## config.mk

```make
export PLATFORM = ihp-sg13g2
export DESIGN_NAME = exe_mem_reg
export DESIGN_NICKNAME = d
export VERILOG_FILES = /design/src/rtl/exe_mem_reg.sv
export SDC_FILE = /design/constraint.sdc
export NUM_CORES = 1
export LEC_CHECK = 0
export BUFFER_PORTS_ARGS = -buffer_cell sg13g2_buf_2
export CAP_MARGIN = 20
export CORE_AREA = 22 22 125 204
export DETAILED_ROUTE_END_ITERATION = 12
export DIE_AREA = 0 0 147 226
export GPL_ROUTABILITY_DRIVEN = 0
export PLACE_DENSITY = 0.59
export SETUP_SLACK_MARGIN = 0.3
export SLEW_MARGIN = 20
export SYNTH_ARGS = -nofsm -noshare
export SYNTH_HDL_FRONTEND = slang
export SYNTH_SLANG_ARGS = --single-unit
```

## constraint.sdc

```tcl
create_clock -name clk -period 1 [get_ports clk]
set_clock_uncertainty 0.05 [all_clocks]
set_input_delay 0.05 -clock clk [delete_from_list [all_inputs] [get_ports clk]]
set_output_delay 0.05 -clock clk [all_outputs]
set_load 0.1 [all_outputs]
```

## src/rtl/exe_mem_reg.sv

```systemverilog
// EX/MEM pipeline register with valid/ready handshake, NOP-ing of condition-failed
// instructions, flush, and the architectural NZCV register. Optional macro: STATUS_FWD_EN.
module exe_mem_reg (
    input  logic        clk,
    input  logic        rst,
    input  logic        ex_valid,
    output logic        ex_ready,
    input  logic        cond_fail,
    input  logic        flush,
    input  logic        wb_en_in,
    input  logic        mem_r_en_in,
    input  logic        mem_w_en_in,
    input  logic        s_in,
    input  logic [31:0] alu_result_in,
    input  logic [31:0] st_val_in,
    input  logic [3:0]  dest_in,
    input  logic [3:0]  status_in,
    output logic        mem_valid,
    input  logic        mem_ready,
    output logic        wb_en,
    output logic        mem_r_en,
    output logic        mem_w_en,
    output logic [31:0] alu_result,
    output logic [31:0] st_val,
    output logic [3:0]  dest,
    output logic [3:0]  status_q,
    output logic        carry_out
);

    logic        mem_valid_q, mem_valid_d;
    logic        wb_en_q, wb_en_d;
    logic        mem_r_en_q, mem_r_en_d;
    logic        mem_w_en_q, mem_w_en_d;
    logic [31:0] alu_q, alu_d;
    logic [31:0] st_q, st_d;
    logic [3:0]  dest_q, dest_d;
    logic [3:0]  nzcv_q, nzcv_d;
    logic        accept_s;
    logic        status_upd_s;

    assign ex_ready     = !mem_valid_q || mem_ready;
    assign accept_s     = ex_valid && ex_ready;
    assign status_upd_s = accept_s && s_in && !cond_fail && !flush;

    // Next-state selection: flush beats accept, accept beats drain, otherwise hold.
    always_comb begin
        mem_valid_d = mem_valid_q;
        wb_en_d     = wb_en_q;
        mem_r_en_d  = mem_r_en_q;
        mem_w_en_d  = mem_w_en_q;
        alu_d       = alu_q;
        st_d        = st_q;
        dest_d      = dest_q;
        if (flush) begin
            mem_valid_d = 1'b0;
            wb_en_d     = 1'b0;
            mem_r_en_d  = 1'b0;
            mem_w_en_d  = 1'b0;
        end else if (accept_s) begin
            // A condition-failed instruction still occupies the slot but does nothing.
            mem_valid_d = 1'b1;
            wb_en_d     = wb_en_in    && !cond_fail;
            mem_r_en_d  = mem_r_en_in && !cond_fail;
            mem_w_en_d  = mem_w_en_in && !cond_fail;
            alu_d       = alu_result_in;
            st_d        = st_val_in;
            dest_d      = dest_in;
        end else if (mem_ready) begin
            mem_valid_d = 1'b0;
            wb_en_d     = 1'b0;
            mem_r_en_d  = 1'b0;
            mem_w_en_d  = 1'b0;
        end else begin
            mem_valid_d = mem_valid_q;
        end
        if (status_upd_s) begin
            nzcv_d = status_in;
        end else begin
            nzcv_d = nzcv_q;
        end
    end

    // State register with synchronous reset.
    always_ff @(posedge clk) begin
        if (rst) begin
            mem_valid_q <= 1'b0;
            wb_en_q     <= 1'b0;
            mem_r_en_q  <= 1'b0;
            mem_w_en_q  <= 1'b0;
            alu_q       <= 32'h0000_0000;
            st_q        <= 32'h0000_0000;
            dest_q      <= 4'h0;
            nzcv_q      <= 4'b0000;
        end else begin
            mem_valid_q <= mem_valid_d;
            wb_en_q     <= wb_en_d;
            mem_r_en_q  <= mem_r_en_d;
            mem_w_en_q  <= mem_w_en_d;
            alu_q       <= alu_d;
            st_q        <= st_d;
            dest_q      <= dest_d;
            nzcv_q      <= nzcv_d;
        end
    end

    assign mem_valid  = mem_valid_q;
    assign wb_en      = wb_en_q;
    assign mem_r_en   = mem_r_en_q;
    assign mem_w_en   = mem_w_en_q;
    assign alu_result = alu_q;
    assign st_val     = st_q;
    assign dest       = dest_q;
    assign status_q   = nzcv_q;

`ifdef STATUS_FWD_EN
    // Bypass the carry being written this cycle so a dependent ALU op sees it at once.
    assign carry_out = status_upd_s ? status_in[1] : nzcv_q[1];
`else
    assign carry_out = nzcv_q[1];
`endif

endmodule

```

==> flow_metrics.tcl <==
set metrics [dict create \
    cp_max_fo 8 \
    seqCellArea_mm2 0.00386 \
    drc 0 \
    synth_top_area_share_pct 58.9 \
    tightest_slew_ns 0.192 \
    grt_pass1_wl_mm 35.2 \
    grt.total_usage_pct 10.0 \
    cts_tree "built" \
    dr.pass1.iters 4 \
    violations "max-fanout violations, negative setup slack" \
    hpwl_mm 14.3 \
    via_per_inst 5.53 \
    cts-root-buf "buf_8" \
    status "finished, violations left" \
    fin_area_mm2 0.0150 \
    routedWlPerCell_um 31.9 \
    vdd_drop_max_mv 8.34 \
    die_h_um 226 \
    cts_max_level 4 \
    dpl-instance-area_mm2 0.00876 \
    drt-initial-drc-count 255 \
    die_w_um 147 \
    synth_cell_types 18 \
    rr_startpoint "mem_valid" \
    relSlewSlack_pct 92.3 \
    maxCapViolations 0 \
    fmax_mhz 933 \
    core_mm2 0.0182 \
    portBuffers 159 \
    grt_pass1_vias 4439 \
    insertion_delay_ns 0.29 \
    antenna_found_initial 0 \
    cts_inserted_buffers 17 \
    synth_area_leaders "dfrbpq_1 59%, a21oi_1 10%, o21ai_1 10%" \
    postSynthAreaPerCell_um2 17.7 \
    taps 0 \
    post_synth_instance_area_mm2 0.00632 \
    crit_type "reg2reg" \
    drive_gt1_share_pct 39.1 \
    syn_inst 356 \
    drv_fanout 1 \
    synth_seq_cells 76 \
    fin_ws_ns -0.0721 \
    p_leak_uw 0.449 \
    grt_max_degree 17 \
    start_util_pct 34.6 \
    wirelength_mm 25.5 \
    multi_input_area_mm2 0.00220 \
    hold_depth 5 \
    dieArea_mm2 0.0332 \
    drv_slew 0 \
    crit_path_start_kind "flop" \
    grt-ovfl-total 0 \
    fin_crit_ns 1.07 \
    timing.rr.end "st_val[14]" \
    fill_cells 573 \
    cts.path.max_buffers 2 \
    power.density_mw_per_mm2 644 \
    area_growth_pct 138 \
    crit_required_ns 1.10 \
    end_kind "flop" \
    holdPathEnd "wb_en" \
    reg2reg_depth 7 \
    cts.sinks 76 \
    ys_warn_count 1 \
    antennaDiodeCount 0 \
    rsz0062_at_grt "true" \
    vias 4410 \
    io_pins 160 \
    min_from "mem_ready" \
    hold_viol 0 \
    fin_util_pct 82.4 \
    arrival_ns 1.17 \
    rows 47 \
    setup_viol_count_final 21 \
    ys_seq_area_share_pct 58.9 \
    nets 878 \
    reg2reg_slack_ns -0.07 \
    cts.reportedPaths.clkPinSlew_ns 0.03 \
    hp-class "in2reg" \
    fin_crit_sh_pct 107 \
    synth_largest_area_cell "dfrbpq_1" \
    ant_nets 0 \
]
## cell families (layout without fill, tap and decap cells)
family,after synthesis,after routing,synth area share (%)
muxes,4,4,1.15
other,1,76,0.115
DFF,76,76,58.9
and+or+nand+nor,87,87,12.7
AOI/OAI and AO/OA,143,143,20.5
buffers and inverters,45,412,6.52
## stage by stage
stage / setup WS, ns / hold slack, ns / setup TNS (ns) / instances / total power [uW]
after floorplan: -0.0603 / 0.109 / -3.48 / 431 / 5030
after global placement: -0.0695 / 0.172 / -1.34 / 625 / 5350
after detailed placement: -0.100 / 0.179 / -3.72 / 625 / 5360
after CTS: -0.0143 / 0.0113 / -0.0386 / 773 / 9570
after global routing: -0.0810 / 0.0338 / -2.05 / 798 / 9930
final: -0.0721 / 0.0376 / -0.402 / 798 / 9680
## cells in the final DEF (no fill, tap or decap)
cell             n
dfrbpq_2        76
buf_4            8
buf_1           97
nand3_1         68
mux2_1           4
buf_2           89
o21ai_1         71
and4_2           1
buf_16         108
buf_8           23
dlygate4sd3_1   80
nor2b_2          2
inv_1            6
nand2b_1         1
a21oi_1         68
inv_4            1
a21oi_2          4
tiehi           76
or2_1            1
nand4_1          3
nor2b_1         11
## registers in the layout, indices dropped and copies added, names as in the netlist
| name | count |
|---|---|
| mem_r_en | 1 |
| st_val | 32 |
| mem_w_en | 1 |
| alu_result | 32 |
| mem_valid | 1 |
| wb_en | 1 |
| status_q | 4 |
| dest | 4 |
## worst max-delay path, cell delays in order (launching register included)
cell and delay [ns]:
dfrbpq_2 0.18, nor2b_2 0.16, buf_8 0.11, buf_8 0.07, buf_16 0.07, buf_16 0.07
o21ai_1 0.09, a21oi_1 0.13
## where the power goes
group          total [uW]  internal, uW  switching (uW)
clock                3450          2400            1050
combinational        1800           950             848
sequential           4430          4320             111
total                9680          7670            2010
## metal layers
layer | GRT usage, % | vias to the layer above | routed length [um]
Metal4 | 0.236 | 0 | 881
Metal5 | 0 | - | 0
Metal2 | 27.8 | 2145 | 15000
Metal1 | - | 2140 | -
Metal3 | 13.7 | 125 | 9580
## cell type report
cell class              count  area share [%]
clock inverters             4           0.145
clock buffers              17            4.98
flip-flops and latches     76            25.7
inverters                   3           0.145
multi-input cells         234            14.6
tie cells                  76            3.67
repair buffers            388            50.7
## cells in the mapped netlist, drive strengths merged
library cell	number
a21oi	72
and4	1
buf	42
dfrbpq	76
inv	3
mux2	4
nand2b	1
nand3	68
nand4	3
nor2b	13
o21ai	71
or2	1
tiehi	1
## worst max-delay path by stage
| stage | start | end | cells after the start |
|---|---|---|---|
| 2_1_floorplan | mem_valid | status_q[0] | 6 |
| 3_3_place_gp | mem_valid | st_val[24] | 5 |
| 3_5_place_dp | mem_valid | st_val[24] | 5 |
| 4_1_cts | mem_valid | ex_ready | 5 |
| 5_1_grt | mem_valid | ex_ready | 5 |
| 6_report | mem_valid | st_val[14] | 7 |
## what timing repair did
item / in CTS / in global routing
pin swaps: 48 / 74
setup buffers: 47 / 25
gates resized for setup: 340 / 27
setup endpoints to repair: 154 / 154
hold endpoints to repair: 76 / 0
hold buffers: 80 / 0
gates cloned: 0 / 0
No activity file was read; power rests on OpenSTA's default activity.
